$ cat config.mk
export PLATFORM = ihp-sg13g2
export DESIGN_NAME = sn76489_bus_writer
export DESIGN_NICKNAME = d
export VERILOG_FILES = /design/src/rtl/sn76489_pkg.sv /design/src/rtl/sn76489_writer_fifo.sv /design/src/rtl/sn76489_bus_writer.sv
export SDC_FILE = /design/constraint.sdc
export NUM_CORES = 1
export LEC_CHECK = 0
export ABC_AREA = 1
export ABC_CLOCK_PERIOD_IN_PS = 1300
export BUFFER_PORTS_ARGS = -buffer_cell sg13g2_buf_4
export CAP_MARGIN = 10
export CORE_UTILIZATION = 61
export CTS_BUF_LIST = sg13g2_buf_4
export DETAILED_ROUTE_END_ITERATION = 16
export GPL_TIMING_DRIVEN = 0
export PLACE_DENSITY = 0.95
export REMOVE_ABC_BUFFERS = 1
export SLEW_MARGIN = 20
export SYNTH_ARGS = -nofsm -noshare
export SYNTH_HDL_FRONTEND = slang
export SYNTH_SLANG_ARGS = --single-unit
$ cat constraint.sdc
create_clock -name clock -period 1.3 [get_ports clock]
set_input_delay 0.065 -clock clock [delete_from_list [all_inputs] [get_ports clock]]
set_output_delay 0.065 -clock clock [all_outputs]
set_load 0.01 [all_outputs]
$ cat src/rtl/sn76489_pkg.sv
// Shared SN76489 encodings: channel/register codes, byte field positions,
// request bundle and helpers that build latch and data bytes.
package sn76489_pkg;

  typedef enum logic [1:0] {
    CH_TONE1 = 2'd0,
    CH_TONE2 = 2'd1,
    CH_TONE3 = 2'd2,
    CH_NOISE = 2'd3
  } psg_ch_e;

  typedef enum logic {
    REG_FREQ = 1'b0,
    REG_ATT  = 1'b1
  } psg_reg_e;

  localparam int LATCH_FLAG_BIT = 7;
  localparam int CH_MSB         = 6;
  localparam int CH_LSB         = 5;
  localparam int TYPE_BIT       = 4;
  localparam int LOW_MSB        = 3;
  localparam int DATA_MSB       = 5;

  typedef struct packed {
    logic [1:0] ch;
    logic       typ;
    logic [9:0] value;
  } psg_req_t;

  function automatic logic psg_has_data(
    input logic [1:0] ch,
    input logic       typ
  );
    return (typ == REG_FREQ) && (ch != CH_NOISE);
  endfunction

  function automatic logic [7:0] psg_latch_byte(
    input logic [1:0] ch,
    input logic       typ,
    input logic [3:0] v_lo
  );
    logic [7:0] b;
    logic [3:0] low;
    // noise control only carries 3 bits
    if ((ch == CH_NOISE) && (typ == REG_FREQ))
      low = {1'b0, v_lo[2:0]};
    else
      low = v_lo;
    b = '0;
    b[LATCH_FLAG_BIT]  = 1'b1;
    b[CH_MSB:CH_LSB]   = ch;
    b[TYPE_BIT]        = typ;
    b[LOW_MSB:0]       = low;
    return b;
  endfunction

  function automatic logic [7:0] psg_data_byte(
    input logic [5:0] v_hi
  );
    logic [7:0] b;
    b = '0;
    b[DATA_MSB:0] = v_hi;
    return b;
  endfunction

endpackage

$ cat src/rtl/sn76489_writer_fifo.sv
// Request FIFO for the PSG bus writer.
// push_i/pop_i are ignored when full/empty; rdata_o shows the head entry.
module sn76489_writer_fifo
  import sn76489_pkg::*;
#(
  parameter int DEPTH = 4
) (
  input  logic                       clk_i,
  input  logic                       rst_i,
  input  logic                       push_i,
  input  psg_req_t                   wdata_i,
  input  logic                       pop_i,
  output psg_req_t                   rdata_o,
  output logic                       full_o,
  output logic                       empty_o,
  output logic [$clog2(DEPTH):0]     count_o
);

  localparam int AW = $clog2(DEPTH);

  psg_req_t        mem_q [DEPTH];
  logic [AW-1:0]   wr_q, wr_d;
  logic [AW-1:0]   rd_q, rd_d;
  logic [AW:0]     cnt_q, cnt_d;
  logic            do_push, do_pop;

  assign full_o  = (cnt_q == (AW+1)'(DEPTH));
  assign empty_o = (cnt_q == '0);
  assign count_o = cnt_q;
  assign rdata_o = mem_q[rd_q];

  assign do_push = push_i && !full_o;
  assign do_pop  = pop_i && !empty_o;

  always_comb begin
    wr_d  = wr_q;
    rd_d  = rd_q;
    cnt_d = cnt_q;
    if (do_push) wr_d = wr_q + 1'b1;
    if (do_pop)  rd_d = rd_q + 1'b1;
    if (do_push && !do_pop)      cnt_d = cnt_q + 1'b1;
    else if (do_pop && !do_push) cnt_d = cnt_q - 1'b1;
  end

  always_ff @(posedge clk_i) begin
    if (rst_i) begin
      wr_q  <= '0;
      rd_q  <= '0;
      cnt_q <= '0;
    end else begin
      wr_q  <= wr_d;
      rd_q  <= rd_d;
      cnt_q <= cnt_d;
    end
  end

  always_ff @(posedge clk_i) begin
    if (do_push) mem_q[wr_q] <= wdata_i;
  end

endmodule

$ cat src/rtl/sn76489_bus_writer.sv
// Serialises queued PSG register writes into latch/data bytes on d/nCE/nWE,
// holding each strobe until ready (or timeout). Sticky error on timeout.
module sn76489_bus_writer
  import sn76489_pkg::*;
#(
  parameter int FIFO_DEPTH    = 4,
  parameter int SETUP_CYCLES  = 1,
  parameter int STROBE_MIN    = 2,
  parameter int READY_TIMEOUT = 255
) (
  input  logic       clock,
  input  logic       reset,
  input  logic       req_valid,
  output logic       req_ready,
  input  logic [1:0] req_channel,
  input  logic       req_type,
  input  logic [9:0] req_value,
  output logic [7:0] d,
  output logic       nWE,
  output logic       nCE,
  input  logic       ready,
  output logic       busy,
  output logic       error
);

  localparam int CNT_W = 16;
  localparam logic [CNT_W-1:0] SETUP_LAST =
    CNT_W'(SETUP_CYCLES - 1);
  localparam logic [CNT_W-1:0] STROBE_LAST =
    CNT_W'(STROBE_MIN > 0 ? STROBE_MIN - 1 : 0);
  localparam logic [CNT_W-1:0] TMO_LAST =
    CNT_W'(READY_TIMEOUT - 1);

  typedef enum logic [1:0] {
    IDLE, SETUP, STROBE, RELEASE
  } state_e;

  state_e           state_q, state_d;
  logic [7:0]       byte_q, byte_d;
  logic [7:0]       data_q, data_d;
  logic             pend_q, pend_d;
  logic [CNT_W-1:0] cnt_q, cnt_d;
  logic             err_q, err_d;

  psg_req_t                    wreq, head;
  logic                        fifo_pop;
  logic                        fifo_full, fifo_empty;
  logic [$clog2(FIFO_DEPTH):0] fifo_cnt;

  assign wreq = {req_channel, req_type, req_value};

  sn76489_writer_fifo #(
    .DEPTH (FIFO_DEPTH)
  ) u_fifo (
    .clk_i   (clock),
    .rst_i   (reset),
    .push_i  (req_valid),
    .wdata_i (wreq),
    .pop_i   (fifo_pop),
    .rdata_o (head),
    .full_o  (fifo_full),
    .empty_o (fifo_empty),
    .count_o (fifo_cnt)
  );

  always_comb begin
    state_d  = state_q;
    byte_d   = byte_q;
    data_d   = data_q;
    pend_d   = pend_q;
    cnt_d    = cnt_q;
    err_d    = err_q;
    fifo_pop = 1'b0;
    unique case (state_q)
      IDLE: begin
        if (!fifo_empty) begin
          fifo_pop = 1'b1;
          byte_d   = psg_latch_byte(head.ch, head.typ,
                                    head.value[3:0]);
          data_d   = psg_data_byte(head.value[9:4]);
          pend_d   = psg_has_data(head.ch, head.typ);
          cnt_d    = '0;
          state_d  = SETUP;
        end
      end
      SETUP: begin
        if (cnt_q >= SETUP_LAST) begin
          cnt_d   = '0;
          state_d = STROBE;
        end else begin
          cnt_d = cnt_q + 1'b1;
        end
      end
      STROBE: begin
        if ((cnt_q >= STROBE_LAST) && ready) begin
          state_d = RELEASE;
        end else if (cnt_q >= TMO_LAST) begin
          // abandon the whole request, data byte included
          err_d   = 1'b1;
          pend_d  = 1'b0;
          state_d = RELEASE;
        end else if (cnt_q != '1) begin
          cnt_d = cnt_q + 1'b1;
        end
      end
      RELEASE: begin
        if (pend_q) begin
          byte_d  = data_q;
          pend_d  = 1'b0;
          cnt_d   = '0;
          state_d = SETUP;
        end else begin
          state_d = IDLE;
        end
      end
    endcase
  end

  always_ff @(posedge clock) begin
    if (reset) begin
      state_q <= IDLE;
      byte_q  <= '0;
      data_q  <= '0;
      pend_q  <= 1'b0;
      cnt_q   <= '0;
      err_q   <= 1'b0;
    end else begin
      state_q <= state_d;
      byte_q  <= byte_d;
      data_q  <= data_d;
      pend_q  <= pend_d;
      cnt_q   <= cnt_d;
      err_q   <= err_d;
    end
  end

  assign d         = byte_q;
  assign nCE       = !((state_q == SETUP) || (state_q == STROBE));
  assign nWE       = (state_q != STROBE);
  assign busy      = (fifo_cnt != '0) || (state_q != IDLE);
  assign req_ready = !fifo_full;
  assign error     = err_q;

endmodule
$ cat ihp-sg13g2_excerpts/config.mk
# Excerpt of ihp-sg13g2/config.mk
# A value set with ?= is a default, which the design's own settings replace.
export DONT_USE_CELLS += \
sg13g2_lgcp_1 \
sg13g2_sighold \
sg13g2_slgcp_1 \
sg13g2_dfrbp_2
export IO_PLACER_V ?= Metal2
export IO_PLACER_H ?= Metal3
export MIN_ROUTING_LAYER    ?= Metal2
export MAX_ROUTING_LAYER    ?= Metal5
$ cat ihp-sg13g2_excerpts/tech.lef
# Excerpt of ihp-sg13g2/lef/sg13g2_tech.lef
LAYER Metal2
  TYPE ROUTING ;
  DIRECTION VERTICAL ;
  PITCH 0.48 ;
  WIDTH 0.20 ;
END Metal2
LAYER Metal3
  TYPE ROUTING ;
  DIRECTION HORIZONTAL ;
  PITCH 0.42 ;
  WIDTH 0.20 ;
END Metal3
LAYER Metal4
  TYPE ROUTING ;
  DIRECTION VERTICAL ;
  PITCH 0.48 ;
  WIDTH 0.20 ;
END Metal4
LAYER Metal5
  TYPE ROUTING ;
  DIRECTION HORIZONTAL ;
  PITCH 0.42 ;
  WIDTH 0.20 ;
END Metal5
# Excerpt of ihp-sg13g2/lef/sg13g2_stdcell.lef
SITE CoreSite
  CLASS CORE ;
  SIZE 0.48 BY 3.78 ;
END CoreSite
$ cat ihp-sg13g2_excerpts/setRC.tcl
# Excerpt of ihp-sg13g2/setRC.tcl
# Resistance in kohm and capacitance in pF, per um of wire. Final timing uses extracted values instead.
set_layer_rc -layer Metal2 -resistance 2.53519E-03 -capacitance 1.69121E-04
set_layer_rc -layer Metal3 -resistance 1.54329E-03 -capacitance 1.82832E-04
set_layer_rc -layer Metal4 -resistance 6.31424E-04 -capacitance 1.66454E-04
set_layer_rc -layer Metal5 -resistance 6.84051E-04 -capacitance 8.57431E-05
set_wire_rc -signal -resistance 2.07259E-03 -capacitance 1.73072E-04
set_wire_rc -clock -resistance 2.48603E-03 -capacitance 1.44812E-04
$ cat ihp-sg13g2_excerpts/cells.lib
/* An excerpt, not the whole library; the values are those that the flow read. It holds, for a
   selection of cell families, the type with the most total area after synthesis (run 1). Some cells
   of the worst setup path after layout (run 1) are included. Some of that path's arcs have their
   delay table, with only the index points near the path's slews and loads. Everything else is left
   out. */
/* ihp-sg13g2/lib/sg13g2_stdcell_typ_1p20V_25C.lib */
library (sg13g2_stdcell_typ_1p20V_25C) {
  delay_model : table_lookup;
  capacitive_load_unit (1,pf);
  leakage_power_unit : "1pW";
  time_unit : "1ns";
  voltage_unit : "1V";
  nom_temperature : 25;
  nom_voltage : 1.2;
  operating_conditions (sg13g2_stdcell_typ_1p20V_25C) {
    process : 1;
    temperature : 25;
    voltage : 1.2;
  }
  lu_table_template (TIMING_DELAY_7x7ds1) {
    variable_1 : input_net_transition;
    variable_2 : total_output_net_capacitance;
  }
  cell (sg13g2_a21oi_1) {
    area : 9.072;
    cell_leakage_power : 114.477;
    pin (Y) {
      direction : "output";
      function : "!((A1*A2)+B1)";
      max_capacitance : 0.3;
      timing () {
        related_pin : "A1";
        timing_sense : negative_unate;
        timing_type : combinational;
        cell_rise (TIMING_DELAY_7x7ds1) {
          index_1 ("0.0186, 0.0966, 0.174");
          index_2 ("0.001, 0.0234");
          values ( \
            "0.0469102, 0.178703", \
            "0.0726478, 0.211162", \
            "0.0867366, 0.238452" \
          );
        }
      }
      timing () {
        related_pin : "A2";
        timing_sense : negative_unate;
        timing_type : combinational;
        cell_fall (TIMING_DELAY_7x7ds1) {
          index_1 ("0.0186, 0.0966, 0.174, 0.3294");
          index_2 ("0.001, 0.0234");
          values ( \
            "0.0437264, 0.138243", \
            "0.0725252, 0.175583", \
            "0.0914559, 0.207923", \
            "0.117786, 0.261257" \
          );
        }
      }
    }
    pin (A1) {
      direction : "input";
      capacitance : 0.00301392;
    }
    pin (A2) {
      direction : "input";
      capacitance : 0.00304949;
    }
    pin (B1) {
      direction : "input";
      capacitance : 0.00287829;
    }
  }
  cell (sg13g2_buf_1) {
    area : 7.2576;
    pin (X) {
      direction : "output";
      function : "A";
      max_capacitance : 0.3;
      timing () {
        related_pin : "A";
        timing_sense : positive_unate;
        timing_type : combinational;
        cell_fall (TIMING_DELAY_7x7ds1) {
          index_1 ("0.0186, 0.0966");
          index_2 ("0.001, 0.0234, 0.039");
          values ( \
            "0.0526983, 0.107891, 0.142774", \
            "0.0854813, 0.142136, 0.177085" \
          );
        }
      }
    }
    pin (A) {
      direction : "input";
      capacitance : 0.00226339;
    }
  }
  cell (sg13g2_dfrbpq_1) {
    area : 48.9888;
    cell_leakage_power : 510.516;
    pin (Q) {
      direction : "output";
      function : "IQ";
      max_capacitance : 0.3;
      timing () {
        related_pin : "CLK";
        timing_sense : non_unate;
        timing_type : rising_edge;
        cell_fall (TIMING_DELAY_7x7ds1) {
          index_1 ("0.0186, 0.0966");
          index_2 ("0.001, 0.0234");
          values ( \
            "0.154285, 0.209118", \
            "0.191894, 0.246853" \
          );
        }
      }
    }
    pin (CLK) {
      direction : "input";
      capacitance : 0.00276968;
    }
    pin (D) {
      direction : "input";
      capacitance : 0.00141962;
    }
    pin (RESET_B) {
      direction : "input";
      capacitance : 0.00508666;
    }
    ff (IQ,IQN) {
      clear : "RESET_B'";
      clocked_on : "CLK";
      next_state : "D";
    }
  }
  cell (sg13g2_inv_1) {
    area : 5.4432;
    pin (Y) {
      direction : "output";
      function : "!(A)";
      max_capacitance : 0.3;
      timing () {
        related_pin : "A";
        timing_sense : negative_unate;
        timing_type : combinational;
        cell_rise (TIMING_DELAY_7x7ds1) {
          index_1 ("0.0186, 0.0966");
          index_2 ("0.001, 0.0234");
          values ( \
            "0.0205647, 0.0848969", \
            "0.0398334, 0.127379" \
          );
        }
      }
    }
    pin (A) {
      direction : "input";
      capacitance : 0.00286745;
    }
  }
  cell (sg13g2_nand2_1) {
    area : 7.2576;
    cell_leakage_power : 81.2456;
    pin (Y) {
      direction : "output";
      function : "!(A*B)";
      max_capacitance : 0.3;
      timing () {
        related_pin : "A";
        timing_sense : negative_unate;
        timing_type : combinational;
        cell_fall (TIMING_DELAY_7x7ds1) {
          index_1 ("0.0966, 0.174");
          index_2 ("0.001, 0.0234, 0.039");
          values ( \
            "0.0529312, 0.165599, 0.230177", \
            "0.0657727, 0.201198, 0.27019" \
          );
        }
      }
    }
    pin (A) {
      direction : "input";
      capacitance : 0.00288593;
    }
    pin (B) {
      direction : "input";
      capacitance : 0.00297812;
    }
  }
  cell (sg13g2_nor2_1) {
    area : 7.2576;
    pin (Y) {
      direction : "output";
      function : "!(A+B)";
      max_capacitance : 0.3;
      timing () {
        related_pin : "A";
        timing_sense : negative_unate;
        timing_type : combinational;
        cell_fall (TIMING_DELAY_7x7ds1) {
          index_1 ("0.0966, 0.174");
          index_2 ("0.001, 0.0234");
          values ( \
            "0.0514367, 0.123247", \
            "0.0665129, 0.158645" \
          );
        }
      }
    }
    pin (A) {
      direction : "input";
      capacitance : 0.00304068;
    }
    pin (B) {
      direction : "input";
      capacitance : 0.00291906;
    }
  }
  cell (sg13g2_o21ai_1) {
    area : 9.072;
    cell_leakage_power : 126.64;
    pin (Y) {
      direction : "output";
      function : "!((A1+A2)*B1)";
      max_capacitance : 0.3;
    }
    pin (A1) {
      direction : "input";
      capacitance : 0.00337155;
    }
    pin (A2) {
      direction : "input";
      capacitance : 0.0033406;
    }
    pin (B1) {
      direction : "input";
      capacitance : 0.00320963;
    }
  }
}
# Cells and area after synthesis (run 1), for the excerpt's cell types
[synth_cell_usage] cell_type="dfrbpq_1" count=95 total_area_um2=4653.9
[synth_cell_usage] cell_type="nand2_1" count=90 total_area_um2=653.2
[synth_cell_usage] cell_type="o21ai_1" count=71 total_area_um2=644.1
[synth_cell_usage] cell_type="a21oi_1" count=62 total_area_um2=562.5
[synth_cell_usage] cell_type="nor2_1" count=43 total_area_um2=312.1
[synth_cell_usage] cell_type="inv_1" count=44 total_area_um2=239.5
[synth_cell_usage] cell_type="buf_1" count=8 total_area_um2=58.1
[synth_cell_usage] cell_type="other types (20)" count=103 total_area_um2=1171.9
[synth_cell_usage] cell_type="total" count=516 total_area_um2=8295.2

# Slew, load and delay along the final worst setup path (run 1)
# Loads are pin plus wire capacitance. Wire resistance can move a delay away from a plain table lookup.
[layout_launch] kind="reg-to-reg" launch_clk_at_ns=0.2817
[layout_path_arcs] cell_type="dfrbpq_1" pins="CLK to Q" edges="rise to fall" wire_delay_in_ns=0.0000 input_transition_ns=0.0462 load_cap_pF=0.0196 arc_delay_ns=0.2129
[layout_path_arcs] cell_type="buf_1" pins="A to X" edges="fall to fall" wire_delay_in_ns=0.0004 input_transition_ns=0.0678 load_cap_pF=0.0259 arc_delay_ns=0.1348
[layout_path_arcs] cell_type="inv_1" pins="A to Y" edges="fall to rise" wire_delay_in_ns=0.0006 input_transition_ns=0.0867 load_cap_pF=0.0105 arc_delay_ns=0.0733
[layout_path_arcs] cell_type="buf_2" pins="A to X" edges="rise to rise" wire_delay_in_ns=0.0001 input_transition_ns=0.0609 load_cap_pF=0.0456 arc_delay_ns=0.1444
[layout_path_arcs] cell_type="nand2_1" pins="A to Y" edges="rise to fall" wire_delay_in_ns=0.0012 input_transition_ns=0.1018 load_cap_pF=0.0044 arc_delay_ns=0.0713
[layout_path_arcs] cell_type="nor2b_1" pins="B_N to Y" edges="fall to fall" wire_delay_in_ns=0.0000 input_transition_ns=0.0509 load_cap_pF=0.0031 arc_delay_ns=0.0778
[layout_path_arcs] cell_type="a21oi_1" pins="B1 to Y" edges="fall to rise" wire_delay_in_ns=0.0000 input_transition_ns=0.0245 load_cap_pF=0.0172 arc_delay_ns=0.1429
[layout_path_arcs] cell_type="a21oi_1" pins="A2 to Y" edges="rise to fall" wire_delay_in_ns=0.0003 input_transition_ns=0.1636 load_cap_pF=0.0046 arc_delay_ns=0.1072
[layout_path_arcs] cell_type="a21oi_1" pins="A1 to Y" edges="fall to rise" wire_delay_in_ns=0.0000 input_transition_ns=0.0620 load_cap_pF=0.0085 arc_delay_ns=0.1066
[layout_path_arcs] cell_type="nor2_1" pins="A to Y" edges="rise to fall" wire_delay_in_ns=0.0002 input_transition_ns=0.1006 load_cap_pF=0.0033 arc_delay_ns=0.0598
[layout_path_end] arrival_time_ns=1.4156 required_time_ns=1.4728 slack_ns=0.0571

==> results of run 1 <==
state kept, by name, indices dropped and copies added (netlist names), named ones only:
signal,cells
cnt_q,16
d,8
data_q,6
error,1
pend_q,1
state_q,2
u_fifo.count_o,3
u_fifo.mem_q,52
u_fifo.rd_q,2
u_fifo.wr_q,2
cell families (layout without fill, tap and decap cells):
logic type             Yosys count  after routing
AND/OR/NAND/NOR                195            195
AO/OA/AOI/OAI                  142            142
flip-flops                      95             95
buffers and inverters           76            155
multiplexers                     6              6
other                            1             95
XOR/XNOR                         1              1
per-stage QoR:
| stage | TNS (ns) | cells | setup slack [ns] |
|---|---|---|---|
| detailed placement | -6.022 | 655 | -0.3492 |
| floorplan | -2.139 | 581 | -0.08459 |
| global route | -0.01878 | 689 | -0.01093 |
| finish | 0 | 689 | 0.05711 |
| CTS | 0 | 687 | 0.001911 |
| global placement | -27.48 | 610 | -0.4936 |
path summary, 6_finish.rpt:
path / start / end
max: flip-flop / pend_q
min: req_channel[1] / u_fifo.mem_q[1][12]
max reg2reg: flip-flop / pend_q
min reg2reg: cnt_q[13] / cnt_q[13]
worst reg2reg max path: cells and delay by family (launching register included):
family	cells	stage delay, ns
compound gates	3	0.36
flops	1	0.21
simple gates	3	0.21
buf+inv	3	0.35
final cells by class:
type,instances,area (um^2)
Clock buffer,17,246.8
Clock inverter,1,5.443
Fill cell,542,3137
Inverter,47,268.5
Multi-Input combinational cell,344,3054
Sequential cell,95,4667
Tie cell,95,689.5
Timing Repair Buffer,90,1105
metal layers:
| metal | wire (um) | vias up |
|---|---|---|
| Metal2 | 8233 | 1730 |
| Metal1 | - | 2021 |
| Metal5 | 0 | - |
| Metal3 | 6088 | 164 |
| Metal4 | 1061 | 0 |
power groups by stage:
stage	sequential (W)	combinational, W	clock (W)
final	0.00535	0.00258	0.00108
after global routing	0.00540	0.00285	0.00121
after CTS	0.00533	0.00241	0.00110
after detailed placement	0.00537	0.00223	0
after global placement	0.00540	0.00189	0
after floorplan	0.00533	0.00137	0
what timing repair did:
action / in CTS / in global routing
resized for setup: 23 / 32
cloned: 0 / 0
setup buffers: 4 / 1
setup endpoints to repair: 54 / 76
hold endpoints to repair: 27 / 4
hold buffers: 11 / 2
pin swaps: 2 / 1
synth_stat cells:
| cell type | number |
|---|---|
| dfrbpq_1 | 95 |
| nand2_1 | 90 |
| o21ai_1 | 71 |
| a21oi_1 | 62 |
| inv_1 | 44 |
| nor2_1 | 43 |
| nand3_1 | 18 |
| buf_2 | 12 |
| nor2b_1 | 9 |
| and3_1 | 8 |
| buf_1 | 8 |
| nand2b_1 | 7 |
| nor3_1 | 7 |
| a22oi_1 | 6 |
| buf_8 | 6 |
| mux2_1 | 6 |
| nand2_2 | 6 |
| a21oi_2 | 3 |
| buf_4 | 3 |
| nor2_2 | 3 |
| and2_1 | 2 |
| inv_2 | 2 |
| inv_4 | 1 |
| nand3b_1 | 1 |
| nand4_1 | 1 |
| tiehi | 1 |
| xor2_1 | 1 |
==> impl_results.html, run 1 <==
<table>
<tr><th>Metric</th><th>Value</th></tr>
<tr><th colspan="2">Clock tree</th></tr>
<tr><td>Buffer depth of the longest clock path</td><td>2</td></tr>
<tr><td>Number of H-tree levels</td><td>4</td></tr>
<tr><td>Latest clock arrival within the worst-skew pair</td><td>0.29 ns</td></tr>
<tr><td>Number of clock sinks</td><td>95</td></tr>
<tr><td>CTS tree</td><td>built</td></tr>
<tr><td>Clock tree root buffer cell</td><td>buf_4</td></tr>
<tr><td>Cts bufs inserted</td><td>17</td></tr>
<tr><td>CTS clk-pin slew, worst paths</td><td>around 0.05 ns</td></tr>
<tr><th colspan="2">Critical path</th></tr>
<tr><td>Highest cell delay on the worst timing path</td><td>0.21 ns</td></tr>
<tr><td>Cell with the biggest individual delay on the critical path</td><td>dfrbpq_1</td></tr>
<tr><td>Largest fanout on the critical path</td><td>8</td></tr>
<tr><td>Worst Reg-to-Reg Cells</td><td>9</td></tr>
<tr><td>Dominant delay contributor by cell family on the critical path</td><td>compound AO/OA/AOI/OAI gates</td></tr>
<tr><td>Crit path kind</td><td>flip-flop to flip-flop</td></tr>
<tr><td>Kind of start point of the critical path</td><td>flip-flop</td></tr>
<tr><td>Setup slack, reg-to-reg</td><td>0.06 ns</td></tr>
<tr><td>Crit-path cells</td><td>buf_1 -&gt; inv_1 -&gt; buf_2 -&gt; nand2_1 -&gt; nor2b_1 -&gt; a21oi_1 -&gt; a21oi_1 -&gt; a21oi_1 -&gt; nor2_1</td></tr>
<tr><td>CP Data Required Time</td><td>1.47 ns</td></tr>
<tr><td>Arrival time of the worst setup path</td><td>1.42 ns</td></tr>
<tr><td>Number of logic stages on the critical path including buffering</td><td>9</td></tr>
<tr><td>CP most frequent cell</td><td>a21oi_1</td></tr>
<tr><td>Worst path bufs/invs</td><td>3</td></tr>
<tr><td>Capturing element type of the critical path</td><td>flip-flop</td></tr>
<tr><th colspan="2">Finish</th></tr>
<tr><td>Top library cells by usage in the layout, fill and taps aside</td><td>tiehi (95), dfrbpq_1 (88), nand2_1 (85), o21ai_1 (71), a21oi_1 (62)</td></tr>
<tr><td>Share of post-route cells with drive strength above 1</td><td>0.1538</td></tr>
<tr><td>Layout overhead on the synthesized area</td><td>20.97%</td></tr>
<tr><td>Most common cell after layout, fill and taps aside</td><td>tiehi</td></tr>
<tr><td>Number of diodes</td><td>0</td></tr>
<tr><td>Fin nets</td><td>707</td></tr>
<tr><td>Post-route cell area</td><td>10040 um^2</td></tr>
<tr><td>Final core utilization</td><td>0.7618</td></tr>
<tr><th colspan="2">Floorplanning</th></tr>
<tr><td>Die Outline Area</td><td>between 20000 and 25000 um^2</td></tr>
<tr><td>Height of the chip</td><td>151.6 um</td></tr>
<tr><td>Horizontal die dimension</td><td>151.6 um</td></tr>
<tr><td>Effective utilization at floorplan</td><td>0.6298</td></tr>
<tr><td>Area of the core</td><td>13170 um^2</td></tr>
<tr><td>Number of well-tap cells placed</td><td>0</td></tr>
<tr><td>Count of boundary I/O pins</td><td>30</td></tr>
<tr><td>Floorplan row count</td><td>30</td></tr>
<tr><th colspan="2">Timing</th></tr>
<tr><td>Period utilisation layout</td><td>0.9561</td></tr>
<tr><td>Worst Hold Margin</td><td>0.02674 ns</td></tr>
<tr><td>Pin slew with the least headroom to its limit</td><td>0.2117 ns</td></tr>
<tr><td>Final count of pins violating max slew</td><td>0</td></tr>
<tr><td>Number of hold violations in the final report</td><td>0</td></tr>
<tr><td>Max frequency</td><td>roughly 800 MHz</td></tr>
<tr><td>Setup clock skew after layout</td><td>0.004695 ns</td></tr>
<tr><td>Time the final worst path needs with I/O delays and setup</td><td>1.243 ns</td></tr>
<tr><td>Final count of negative-setup-slack endpoints</td><td>0</td></tr>
<tr><td>Setup repair after global routing missed its margin</td><td>true</td></tr>
<tr><td>Relative slew slack</td><td>0.9156</td></tr>
<tr><td>Pins over their fanout limit</td><td>1</td></tr>
<tr><th colspan="2">Power and ir drop</th></tr>
<tr><td>Combinational group share of total power</td><td>0.287</td></tr>
<tr><td>Worst IR Drop VDD</td><td>13.76 mV</td></tr>
<tr><td>Power Dens Cells</td><td>897.9 nW/um^2</td></tr>
<tr><td>Switching part of the total</td><td>0.2692</td></tr>
<tr><td>Clock share of power</td><td>0.120</td></tr>
<tr><td>Net switching power of the design</td><td>roughly 0.0024 W</td></tr>
<tr><td>P_leak</td><td>261.6 nW</td></tr>
<tr><td>Total power draw</td><td>0.009011 W</td></tr>
<tr><td>Internal power component</td><td>0.006585 W</td></tr>
<tr><td>Part of the total power dissipated in sequential elements</td><td>0.593</td></tr>
<tr><th colspan="2">Global routing</th></tr>
<tr><td>Antenna violations before repair</td><td>0</td></tr>
<tr><td>Total overflow reported by the global router</td><td>0</td></tr>
<tr><td>Maximum number of pins on one net before global-route repair</td><td>17</td></tr>
<tr><td>Global-route usage over all layers</td><td>0.09083</td></tr>
<tr><td>Metal2 global-route usage</td><td>0.2431</td></tr>
<tr><td>Busiest grt layer</td><td>Metal2</td></tr>
<tr><td>Wire length of the first global-routing pass</td><td>24510 um</td></tr>
<tr><td>Vias in the first global route</td><td>3934</td></tr>
<tr><td>GR Metal3 Demand/Resource</td><td>0.1300</td></tr>
<tr><td>Metal4 demand-to-capacity share in global routing</td><td>0.004929</td></tr>
<tr><th colspan="2">Synth</th></tr>
<tr><td>Warning count from the yosys run</td><td>1</td></tr>
<tr><td>Number of flip-flops and latches in the synthesized netlist</td><td>95</td></tr>
<tr><td>Compound-gate portion of the synthesized area</td><td>0.1586</td></tr>
<tr><td>Simple-gate share of the synthesized area</td><td>0.1903</td></tr>
<tr><td>Avg Cell Area, Syn</td><td>roughly 16 um^2</td></tr>
<tr><td>Area share of the largest cell type after synthesis</td><td>0.5610</td></tr>
<tr><td>Sequential-to-total area share from yosys stat</td><td>0.5610</td></tr>
<tr><td>Synth area leaders</td><td>dfrbpq_1 (56%), nand2_1 (7.9%), o21ai_1 (7.8%)</td></tr>
<tr><td>Post-Synthesis Cell Area</td><td>8295 um^2</td></tr>
<tr><td>Count of mapped cells out of synthesis</td><td>516</td></tr>
<tr><td>Dominant combinational cell family by area after synthesis</td><td>simple AND/OR/NAND/NOR gates</td></tr>
<tr><td>XOR/XNOR share of the synthesized area</td><td>0.001750</td></tr>
<tr><td>Cell taking the most area after synthesis</td><td>dfrbpq_1</td></tr>
<tr><td>Mux cell area share after synthesis</td><td>0.01312</td></tr>
<tr><td>Unique cell type count in the Yosys netlist</td><td>27</td></tr>
<tr><th colspan="2">Route</th></tr>
<tr><td>Initial DRC Count</td><td>285</td></tr>
<tr><td>DR pass1 iterations</td><td>4</td></tr>
<tr><td>Sum of routed wire length over all layers</td><td>15380 um</td></tr>
<tr><td>Via density</td><td>5.682</td></tr>
<tr><td>DRC violation count after routing</td><td>0</td></tr>
<tr><td>Mean routed wirelength per cell</td><td>22.33 um</td></tr>
<tr><td>Post-detailed-route count of antenna-violating nets</td><td>0</td></tr>
<tr><td>Routed vias</td><td>3915</td></tr>
<tr><th colspan="2">Min path</th></tr>
<tr><td>WHS Path Cells</td><td>3</td></tr>
<tr><td>Class of the tightest hold or removal check</td><td>input pin to flip-flop</td></tr>
<tr><th colspan="2">Outcome</th></tr>
<tr><td>Violated checks</td><td>max-fanout violations</td></tr>
<tr><td>Status</td><td>complete, but fails checks</td></tr>
<tr><th colspan="2">Flow run</th></tr>
<tr><td>Count of maximum capacitance violations</td><td>0</td></tr>
<tr><th colspan="2">Place</th></tr>
<tr><td>Count of port buffers added during placement</td><td>29</td></tr>
<tr><td>Placer congestion estimate</td><td>0.4802</td></tr>
<tr><td>Cell area reported after detailed placement</td><td>9373 um^2</td></tr>
<tr><td>Post-DP HPWL</td><td>11300 um</td></tr>
</table>
Power figures use the tool's default switching activity.
==> run 2: changes to the inputs <==
ABC_CLOCK_PERIOD_IN_PS = 1400   (was 1300)
TNS_END_PERCENT = 1   (was default)
clock period = 1.4 ns   (was 1.3 ns; I/O delays follow)
==> run 2 against run 1 <==
  * The run still ends with max-fanout violations unresolved
  * Clock power down 8%
  * Sequential share of layout area rose by 0.48 points
  * Hold slack got worse by 0.0084 ns
  * First-iteration DRC count decreased by 15%
  * Highest routed layer unchanged
  * Non-clock buffer count decreased by 3
  * Critical path depth stayed put
  * Combinational power is 12% lower
  * Critical path type unchanged
==> impl_results.html, run 2 (synthesized netlist as in run 1, its figures left out) <==
<table>
<tr><th>Metric</th><th>Value</th></tr>
<tr><th colspan="2">Critical path</th></tr>
<tr><td>CP Data Required Time</td><td>1.55 ns (+0.08 ns)</td></tr>
<tr><td>Crit path kind</td><td>flip-flop to flip-flop</td></tr>
<tr><td>Arrival time of the worst setup path</td><td>1.46 ns (+0.04 ns)</td></tr>
<tr><td>Capturing element type of the critical path</td><td>flip-flop</td></tr>
<tr><td>Kind of start point of the critical path</td><td>flip-flop</td></tr>
<tr><td>Largest fanout on the critical path</td><td>8 (unchanged)</td></tr>
<tr><th colspan="2">Clock tree</th></tr>
<tr><td>Cts bufs inserted</td><td>17 (unchanged)</td></tr>
<tr><td>Number of clock sinks</td><td>95 (unchanged)</td></tr>
<tr><td>Clock tree root buffer cell</td><td>buf_4</td></tr>
<tr><td>CTS clk-pin slew, worst paths</td><td>0.05 ns (about the same)</td></tr>
<tr><td>Number of H-tree levels</td><td>4 (unchanged)</td></tr>
<tr><td>Latest clock arrival within the worst-skew pair</td><td>0.28 ns (about the same)</td></tr>
<tr><td>CTS tree</td><td>built</td></tr>
<tr><td>Buffer depth of the longest clock path</td><td>2 (unchanged)</td></tr>
<tr><th colspan="2">Floorplanning</th></tr>
<tr><td>Floorplan row count</td><td>30 (unchanged)</td></tr>
<tr><td>Area of the core</td><td>13170 um^2 (unchanged)</td></tr>
<tr><td>Effective utilization at floorplan</td><td>0.6298 (unchanged)</td></tr>
<tr><td>Die Outline Area</td><td>22990 um^2 (unchanged)</td></tr>
<tr><td>Horizontal die dimension</td><td>151.6 um (unchanged)</td></tr>
<tr><td>Height of the chip</td><td>151.6 um (unchanged)</td></tr>
<tr><td>Number of well-tap cells placed</td><td>0 (unchanged)</td></tr>
<tr><td>Count of boundary I/O pins</td><td>30 (unchanged)</td></tr>
<tr><th colspan="2">Global routing</th></tr>
<tr><td>Vias in the first global route</td><td>3912 (-0.56%)</td></tr>
<tr><td>Global-route usage over all layers</td><td>0.08908 (-0.001751)</td></tr>
<tr><td>Total overflow reported by the global router</td><td>0 (unchanged)</td></tr>
<tr><td>Maximum number of pins on one net before global-route repair</td><td>17 (unchanged)</td></tr>
<tr><td>Wire length of the first global-routing pass</td><td>24080 um (-1.8%)</td></tr>
<tr><td>Antenna violations before repair</td><td>0 (unchanged)</td></tr>
<tr><th colspan="2">Outcome</th></tr>
<tr><td>Status</td><td>complete, but fails checks</td></tr>
<tr><td>Violated checks</td><td>max-fanout violations</td></tr>
<tr><th colspan="2">Finish</th></tr>
<tr><td>Count of fill cells added during filler insertion</td><td>557 (+2.8%)</td></tr>
<tr><td>Max reg flops</td><td>52 (unchanged)</td></tr>
<tr><td>Layout overhead on the synthesized area</td><td>19.47%</td></tr>
<tr><td>Fin nets</td><td>704 (-0.42%)</td></tr>
<tr><td>Most common cell after layout, fill and taps aside</td><td>tiehi</td></tr>
<tr><td>Share of post-route cells with drive strength above 1</td><td>0.1254 (-0.02848)</td></tr>
<tr><td>Number of diodes</td><td>0 (unchanged)</td></tr>
<tr><td>Register with the highest flop count</td><td>u_fifo.mem_q</td></tr>
<tr><td>Count of placed standard cells in the final layout, fillers left out</td><td>686 (-0.44%)</td></tr>
<tr><td>Top library cells by usage in the layout, fill and taps aside</td><td>tiehi (95), dfrbpq_1 (94), nand2_1 (89), o21ai_1 (71), a21oi_1 (62)</td></tr>
<tr><th colspan="2">Power and ir drop</th></tr>
<tr><td>Power Dens Cells</td><td>829.7 nW/um^2 (-7.6%)</td></tr>
<tr><td>P_leak</td><td>266.4 nW (+1.8%)</td></tr>
<tr><td>Worst IR Drop VDD</td><td>12.11 mV (-12%)</td></tr>
<tr><th colspan="2">Min path</th></tr>
<tr><td>Class of the tightest hold or removal check</td><td>input pin to flip-flop</td></tr>
<tr><th colspan="2">Route</th></tr>
<tr><td>Initial DRC Count</td><td>243 (-15%)</td></tr>
<tr><td>Post-detailed-route count of antenna-violating nets</td><td>0 (unchanged)</td></tr>
<tr><td>Sum of routed wire length over all layers</td><td>14990 um (-2.6%)</td></tr>
<tr><td>Via density</td><td>5.601 (-1.4%)</td></tr>
<tr><td>Mean routed wirelength per cell</td><td>21.85 um (-2.1%)</td></tr>
<tr><td>DRC violation count after routing</td><td>0 (unchanged)</td></tr>
<tr><td>DR pass1 iterations</td><td>4 (unchanged)</td></tr>
<tr><td>Routed vias</td><td>3842 (-1.9%)</td></tr>
<tr><th colspan="2">Place</th></tr>
<tr><td>Cell Count Post-Placement</td><td>655 (unchanged)</td></tr>
<tr><td>Post-DP HPWL</td><td>11300 um (unchanged)</td></tr>
<tr><td>Placer congestion estimate</td><td>0.4802 (unchanged)</td></tr>
<tr><td>Setup slack at placement</td><td>-0.2492 ns (+0.1000 ns)</td></tr>
<tr><td>Count of port buffers added during placement</td><td>29 (unchanged)</td></tr>
<tr><th colspan="2">Timing</th></tr>
<tr><td>PnR worst setup slack</td><td>0.09024 ns (+0.03314 ns)</td></tr>
<tr><td>Period utilisation layout</td><td>0.9355 (-0.02053)</td></tr>
<tr><td>Pin slew with the least headroom to its limit</td><td>0.2816 ns (+0.06993 ns)</td></tr>
<tr><td>Max frequency</td><td>763.5 MHz (-5.1%)</td></tr>
<tr><td>Relative slew slack</td><td>0.8877 (-0.02789)</td></tr>
<tr><td>Number of hold violations in the final report</td><td>0 (unchanged)</td></tr>
<tr><td>Setup repair after global routing missed its margin</td><td>true</td></tr>
<tr><td>Final count of pins violating max slew</td><td>0 (unchanged)</td></tr>
<tr><td>Final count of negative-setup-slack endpoints</td><td>0 (unchanged)</td></tr>
<tr><td>Pins over their fanout limit</td><td>1 (unchanged)</td></tr>
<tr><td>Setup clock skew after layout</td><td>0.005304 ns (+0.0006095 ns)</td></tr>
<tr><td>Time the final worst path needs with I/O delays and setup</td><td>1.310 ns (+0.06686 ns)</td></tr>
<tr><th colspan="2">Flow run</th></tr>
<tr><td>Count of maximum capacitance violations</td><td>0 (unchanged)</td></tr>
</table>
run 2: cell types whose count changed in the layout (fill, tap and decap cells not counted), sizes merged:
cell         change
buf              -2
dlygate4sd3      -1
run 2: area by class of cell:
type,instances,area [um^2],share of cell area
Multi-Input combinational cell,344,3032,0.3059
Sequential cell,95,4656,0.4698
Tie cell,95,689.5,0.06957
Inverter,47,268.5,0.02710
Clock inverter,1,5.443,0.0005492
Timing Repair Buffer,87,1012,0.1022
Clock buffer,17,246.8,0.02490
run 2: layer usage:
layer   share of wire  wire length (um)  GRT usage
Metal5              0                 0          0
Metal4          0.079              1186   0.006901
Metal2           0.53              7879     0.2366
Metal3           0.40              5922     0.1273
run 2: through the flow:
stage	util	hold WS [ns]	cell area, um^2	total power [W]	TNS, ns
floorplan	-	0.1199	8626	0.006222	0
global placement	0.6868	0.2731	9047	0.006770	-19.37
detailed placement	0.7116	0.2038	9373	0.007061	-2.954
CTS	0.7455	0.001831	9820	0.008153	-0.007379
global route	0.7523	0.001945	9910	0.008645	-0.04455
finish	0.7523	0.01838	9910	0.008222	0
run 2: final timing paths:
path	startpoint	to	slack (ns)	cells past startpoint
setup / recovery	u_fifo.count_o[0]	cnt_q[3]	0.09	9
hold / removal	req_value[1]	u_fifo.mem_q[3][1]	0.02	3
setup reg to reg	u_fifo.count_o[0]	cnt_q[3]	0.09	9
hold reg to reg	cnt_q[12]	cnt_q[12]	0.29	1
run 2: timing repair:
| item | 4_1_cts | 5_1_grt |
|---|---|---|
| pin swaps | 1 | 1 |
| hold buffers | 10 | 2 |
| gates cloned | 0 | 0 |
| setup buffers | 1 | 1 |
| resized for setup | 8 | 20 |
| endpoints found under the setup margin | 25 | 54 |
| hold endpoints to repair | 18 | 3 |
run 2: power breakdown:
| part | internal, W | total, W | switching, W |
|---|---|---|---|
| combinational | 0.000922 | 0.00227 | 0.00135 |
| sequential | 0.00467 | 0.00495 | 0.000288 |
| clock | 0.000445 | 0.000996 | 0.000550 |
run 2: worst max-delay path, stage by stage, from the launching register on:
cell	delay (ns)
dfrbpq_1	0.22
nor2_2	0.10
nand4_1	0.27
nand2_2	0.11
a21oi_2	0.06
buf_4	0.11
nand2_2	0.06
buf_4	0.13
nand2_1	0.06
a21oi_1	0.08
==> run 3: changes to the inputs <==
CORE_UTILIZATION = 57   (was 61)
HOLD_SLACK_MARGIN = 0.1   (was default)
PLACE_DENSITY = 0.91   (was 0.95)
==> run 3 against run 2 <==
  * The run still ends with max-fanout violations unresolved
  * Critical path depth is the same
  * Flip-flop and latch count unchanged
  * Cell count is 0.73% higher
  * Clock power barely moved
  * Sequential share of layout area is 0.38 points lower
  * Routed wire length fell by 2.0%
  * Critical endpoint is now cnt_q[0]
  * Sequential power about the same
  * Total power fell by 0.17%
  * Clock skew is 0.0010 ns lower
  * Register-to-register slack worse by 0.02 ns
==> impl_results.html, run 3 (synthesized netlist as in run 1, its figures left out) <==
<table>
<tr><th>Metric</th><th>Value</th></tr>
<tr><th colspan="2">Global routing</th></tr>
<tr><td>Wire length of the first global-routing pass</td><td>24180 um (+0.45%)</td></tr>
<tr><td>Antenna violations before repair</td><td>0 (unchanged)</td></tr>
<tr><td>Global-route usage over all layers</td><td>0.08599 (-0.003089)</td></tr>
<tr><td>Maximum number of pins on one net before global-route repair</td><td>17 (unchanged)</td></tr>
<tr><td>Vias in the first global route</td><td>3937 (+0.64%)</td></tr>
<tr><td>Total overflow reported by the global router</td><td>0 (unchanged)</td></tr>
<tr><th colspan="2">Finish</th></tr>
<tr><td>Top library cells by usage in the layout, fill and taps aside</td><td>tiehi (95), dfrbpq_1 (92), nand2_1 (88), o21ai_1 (71), a21oi_1 (62)</td></tr>
<tr><td>Post-route cell area</td><td>9999 um^2 (+0.90%)</td></tr>
<tr><td>Number of diodes</td><td>0 (unchanged)</td></tr>
<tr><td>Layout overhead on the synthesized area</td><td>20.54%</td></tr>
<tr><td>Register with the highest flop count</td><td>u_fifo.mem_q</td></tr>
<tr><td>Count of placed standard cells in the final layout, fillers left out</td><td>691 (+0.73%)</td></tr>
<tr><td>Max reg flops</td><td>52 (unchanged)</td></tr>
<tr><td>Most common cell after layout, fill and taps aside</td><td>tiehi</td></tr>
<tr><td>Share of post-route cells with drive strength above 1</td><td>0.1245 (-0.0009071)</td></tr>
<tr><td>Fin nets</td><td>709 (+0.71%)</td></tr>
<tr><th colspan="2">Clock tree</th></tr>
<tr><td>Number of H-tree levels</td><td>4 (unchanged)</td></tr>
<tr><td>Buffer depth of the longest clock path</td><td>2 (unchanged)</td></tr>
<tr><td>Cts bufs inserted</td><td>17 (unchanged)</td></tr>
<tr><td>Latest clock arrival within the worst-skew pair</td><td>0.29 ns (about the same)</td></tr>
<tr><td>CTS clk-pin slew, worst paths</td><td>0.05 ns (about the same)</td></tr>
<tr><td>Clock tree root buffer cell</td><td>buf_4</td></tr>
<tr><td>Number of clock sinks</td><td>95 (unchanged)</td></tr>
<tr><td>CTS tree</td><td>built</td></tr>
<tr><th colspan="2">Timing</th></tr>
<tr><td>Final count of negative-setup-slack endpoints</td><td>0 (unchanged)</td></tr>
<tr><td>Pin slew with the least headroom to its limit</td><td>0.2298 ns (-0.05179 ns)</td></tr>
<tr><td>Setup repair after global routing missed its margin</td><td>true</td></tr>
<tr><td>Period utilisation layout</td><td>0.9487 (+0.01318)</td></tr>
<tr><td>Number of hold violations in the final report</td><td>0 (unchanged)</td></tr>
<tr><td>Relative slew slack</td><td>0.9083 (+0.02065)</td></tr>
<tr><td>Time the final worst path needs with I/O delays and setup</td><td>1.328 ns (+0.01845 ns)</td></tr>
<tr><td>Setup clock skew after layout</td><td>0.004280 ns (-0.001024 ns)</td></tr>
<tr><td>Final count of pins violating max slew</td><td>0 (unchanged)</td></tr>
<tr><td>Max frequency</td><td>752.9 MHz (-1.4%)</td></tr>
<tr><td>Pins over their fanout limit</td><td>1 (unchanged)</td></tr>
<tr><th colspan="2">Critical path</th></tr>
<tr><td>Kind of start point of the critical path</td><td>flip-flop</td></tr>
<tr><td>CP most frequent cell</td><td>buf_2</td></tr>
<tr><td>CP Data Required Time</td><td>1.56 ns (about the same)</td></tr>
<tr><td>Cell with the biggest individual delay on the critical path</td><td>dfrbpq_1</td></tr>
<tr><td>Highest cell delay on the worst timing path</td><td>0.23 ns (-0.04 ns)</td></tr>
<tr><td>Arrival time of the worst setup path</td><td>1.49 ns (+0.03 ns)</td></tr>
<tr><td>Crit-path cells</td><td>inv_1 -&gt; nor2_2 -&gt; nand3_1 -&gt; buf_2 -&gt; nand2_2 -&gt; buf_2 -&gt; buf_4 -&gt; nand2_1 -&gt; a21oi_1</td></tr>
<tr><td>Capturing element type of the critical path</td><td>flip-flop</td></tr>
<tr><td>Dominant delay contributor by cell family on the critical path</td><td>buffers and inverters</td></tr>
<tr><td>Worst path bufs/invs</td><td>4 (+2)</td></tr>
<tr><td>Largest fanout on the critical path</td><td>8 (unchanged)</td></tr>
<tr><td>Crit path kind</td><td>flip-flop to flip-flop</td></tr>
<tr><th colspan="2">Floorplanning</th></tr>
<tr><td>Area of the core</td><td>14060 um^2 (+6.7%)</td></tr>
<tr><td>Number of well-tap cells placed</td><td>0 (unchanged)</td></tr>
<tr><td>Count of boundary I/O pins</td><td>30 (unchanged)</td></tr>
<tr><td>Floorplan row count</td><td>31 (+3.3%)</td></tr>
<tr><td>Horizontal die dimension</td><td>155.6 um (+2.7%)</td></tr>
<tr><td>Die Outline Area</td><td>24220 um^2 (+5.4%)</td></tr>
<tr><td>Effective utilization at floorplan</td><td>0.5899 (-0.03982)</td></tr>
<tr><td>Height of the chip</td><td>155.6 um (+2.7%)</td></tr>
<tr><th colspan="2">Power and ir drop</th></tr>
<tr><td>P_leak</td><td>317.0 nW (+19%)</td></tr>
<tr><td>Worst IR Drop VDD</td><td>11.81 mV (-2.5%)</td></tr>
<tr><td>Power Dens Cells</td><td>820.9 nW/um^2 (-1.1%)</td></tr>
<tr><th colspan="2">Route</th></tr>
<tr><td>Sum of routed wire length over all layers</td><td>14690 um (-2.0%)</td></tr>
<tr><td>Metal3 WL</td><td>5971 um (+0.83%)</td></tr>
<tr><td>Via density</td><td>5.722 (+2.2%)</td></tr>
<tr><td>Top layer in use</td><td>Metal4</td></tr>
<tr><td>Initial DRC Count</td><td>237 (-2.5%)</td></tr>
<tr><td>DRC violation count after routing</td><td>0 (unchanged)</td></tr>
<tr><td>Wire length on Metal4</td><td>602 um (-49%)</td></tr>
<tr><td>DR pass1 iterations</td><td>4 (unchanged)</td></tr>
<tr><td>Post-detailed-route count of antenna-violating nets</td><td>0 (unchanged)</td></tr>
<tr><td>Routed vias</td><td>3954 (+2.9%)</td></tr>
<tr><td>Metal2 routed wirelength after detailed routing</td><td>8112 um (+3.0%)</td></tr>
<tr><td>Mean routed wirelength per cell</td><td>21.25 um (-2.7%)</td></tr>
<tr><th colspan="2">Place</th></tr>
<tr><td>Cell area reported after detailed placement</td><td>9373 um^2 (unchanged)</td></tr>
<tr><td>Cell Count Post-Placement</td><td>655 (unchanged)</td></tr>
<tr><td>Count of port buffers added during placement</td><td>29 (unchanged)</td></tr>
<tr><td>Post-DP HPWL</td><td>10880 um (-3.8%)</td></tr>
<tr><td>Placer congestion estimate</td><td>0.4716 (-1.8%)</td></tr>
<tr><th colspan="2">Min path</th></tr>
<tr><td>Class of the tightest hold or removal check</td><td>input pin to flip-flop</td></tr>
<tr><th colspan="2">Outcome</th></tr>
<tr><td>Violated checks</td><td>max-fanout violations</td></tr>
<tr><td>Status</td><td>complete, but fails checks</td></tr>
<tr><th colspan="2">Flow run</th></tr>
<tr><td>Count of maximum capacitance violations</td><td>0 (unchanged)</td></tr>
</table>
[run 3: changes by cell type in the layout (fill, tap and decap cells not counted), sizes merged]
| cell | previous run | this run |
|---|---|---|
| buf | 92 | 94 |
| dlygate4sd3 | 12 | 15 |
[run 3: repair_timing]
action / CTS / global route
pin swaps: 0 / 2
hold buffers: 15 / 0
endpoints found under the setup margin: 22 / 59
setup buffers: 1 / 3
resized for setup: 15 / 20
hold endpoints to repair: 55 / 0
[run 3: layout make-up]
class | instances | area, um^2
flip-flops and latches | 95 | 4659
multi-input cells | 344 | 3028
clock inverters | 1 | 5.443
inverters | 47 | 270.3
tie cells | 95 | 689.5
repair buffers | 92 | 1100
fillers | 621 | 4062
clock buffers | 17 | 246.8
[run 3: report_power, final]
part           internal, W  total (W)  switching (W)
Sequential         0.00467    0.00495       0.000282
Combinational     0.000907    0.00226        0.00135
Clock             0.000445    0.00100       0.000556
Total              0.00602    0.00821        0.00219
[run 3: path summary, 6_finish.rpt]
path	slack (ns)	cells past startpoint	start	end
min	0.12	3	reset	cnt_q[4]
max reg2reg	0.07	9	state_q[1]	cnt_q[0]
min reg2reg	0.29	1	cnt_q[14]	cnt_q[14]
max	0.07	9	state_q[1]	cnt_q[0]
[run 3: per-stage QoR]
stage / util / setup TNS [ns] / hold WS [ns] / setup slack, ns / total power (W)
floorplan: - / 0 / 0.1199 / 0.01541 / 0.006222
global placement: 0.6434 / -19.67 / 0.2734 / -0.3884 / 0.006777
detailed placement: 0.6666 / -2.665 / 0.2048 / -0.3253 / 0.007039
CTS: 0.7050 / 0 / 0.1108 / 0.01893 / 0.008117
global route: 0.7111 / -0.02214 / 0.1030 / -0.01838 / 0.008620
finish: 0.7111 / 0 / 0.1162 / 0.07180 / 0.008208
[run 3: worst register-to-register path: stages (launching register included)]
cell      delay, ns
dfrbpq_1       0.23
inv_1          0.08
nor2_2         0.16
nand3_1        0.14
buf_2          0.15
nand2_2        0.05
buf_2          0.13
buf_4          0.14
nand2_1        0.06
a21oi_1        0.07
[run 3: metal layers]
layer | up-vias | track usage
Metal3 | 135 | 0.1262
Metal2 | 1799 | 0.2296
Metal4 | 0 | 0
Metal1 | 2020 | -
Metal5 | - | 0
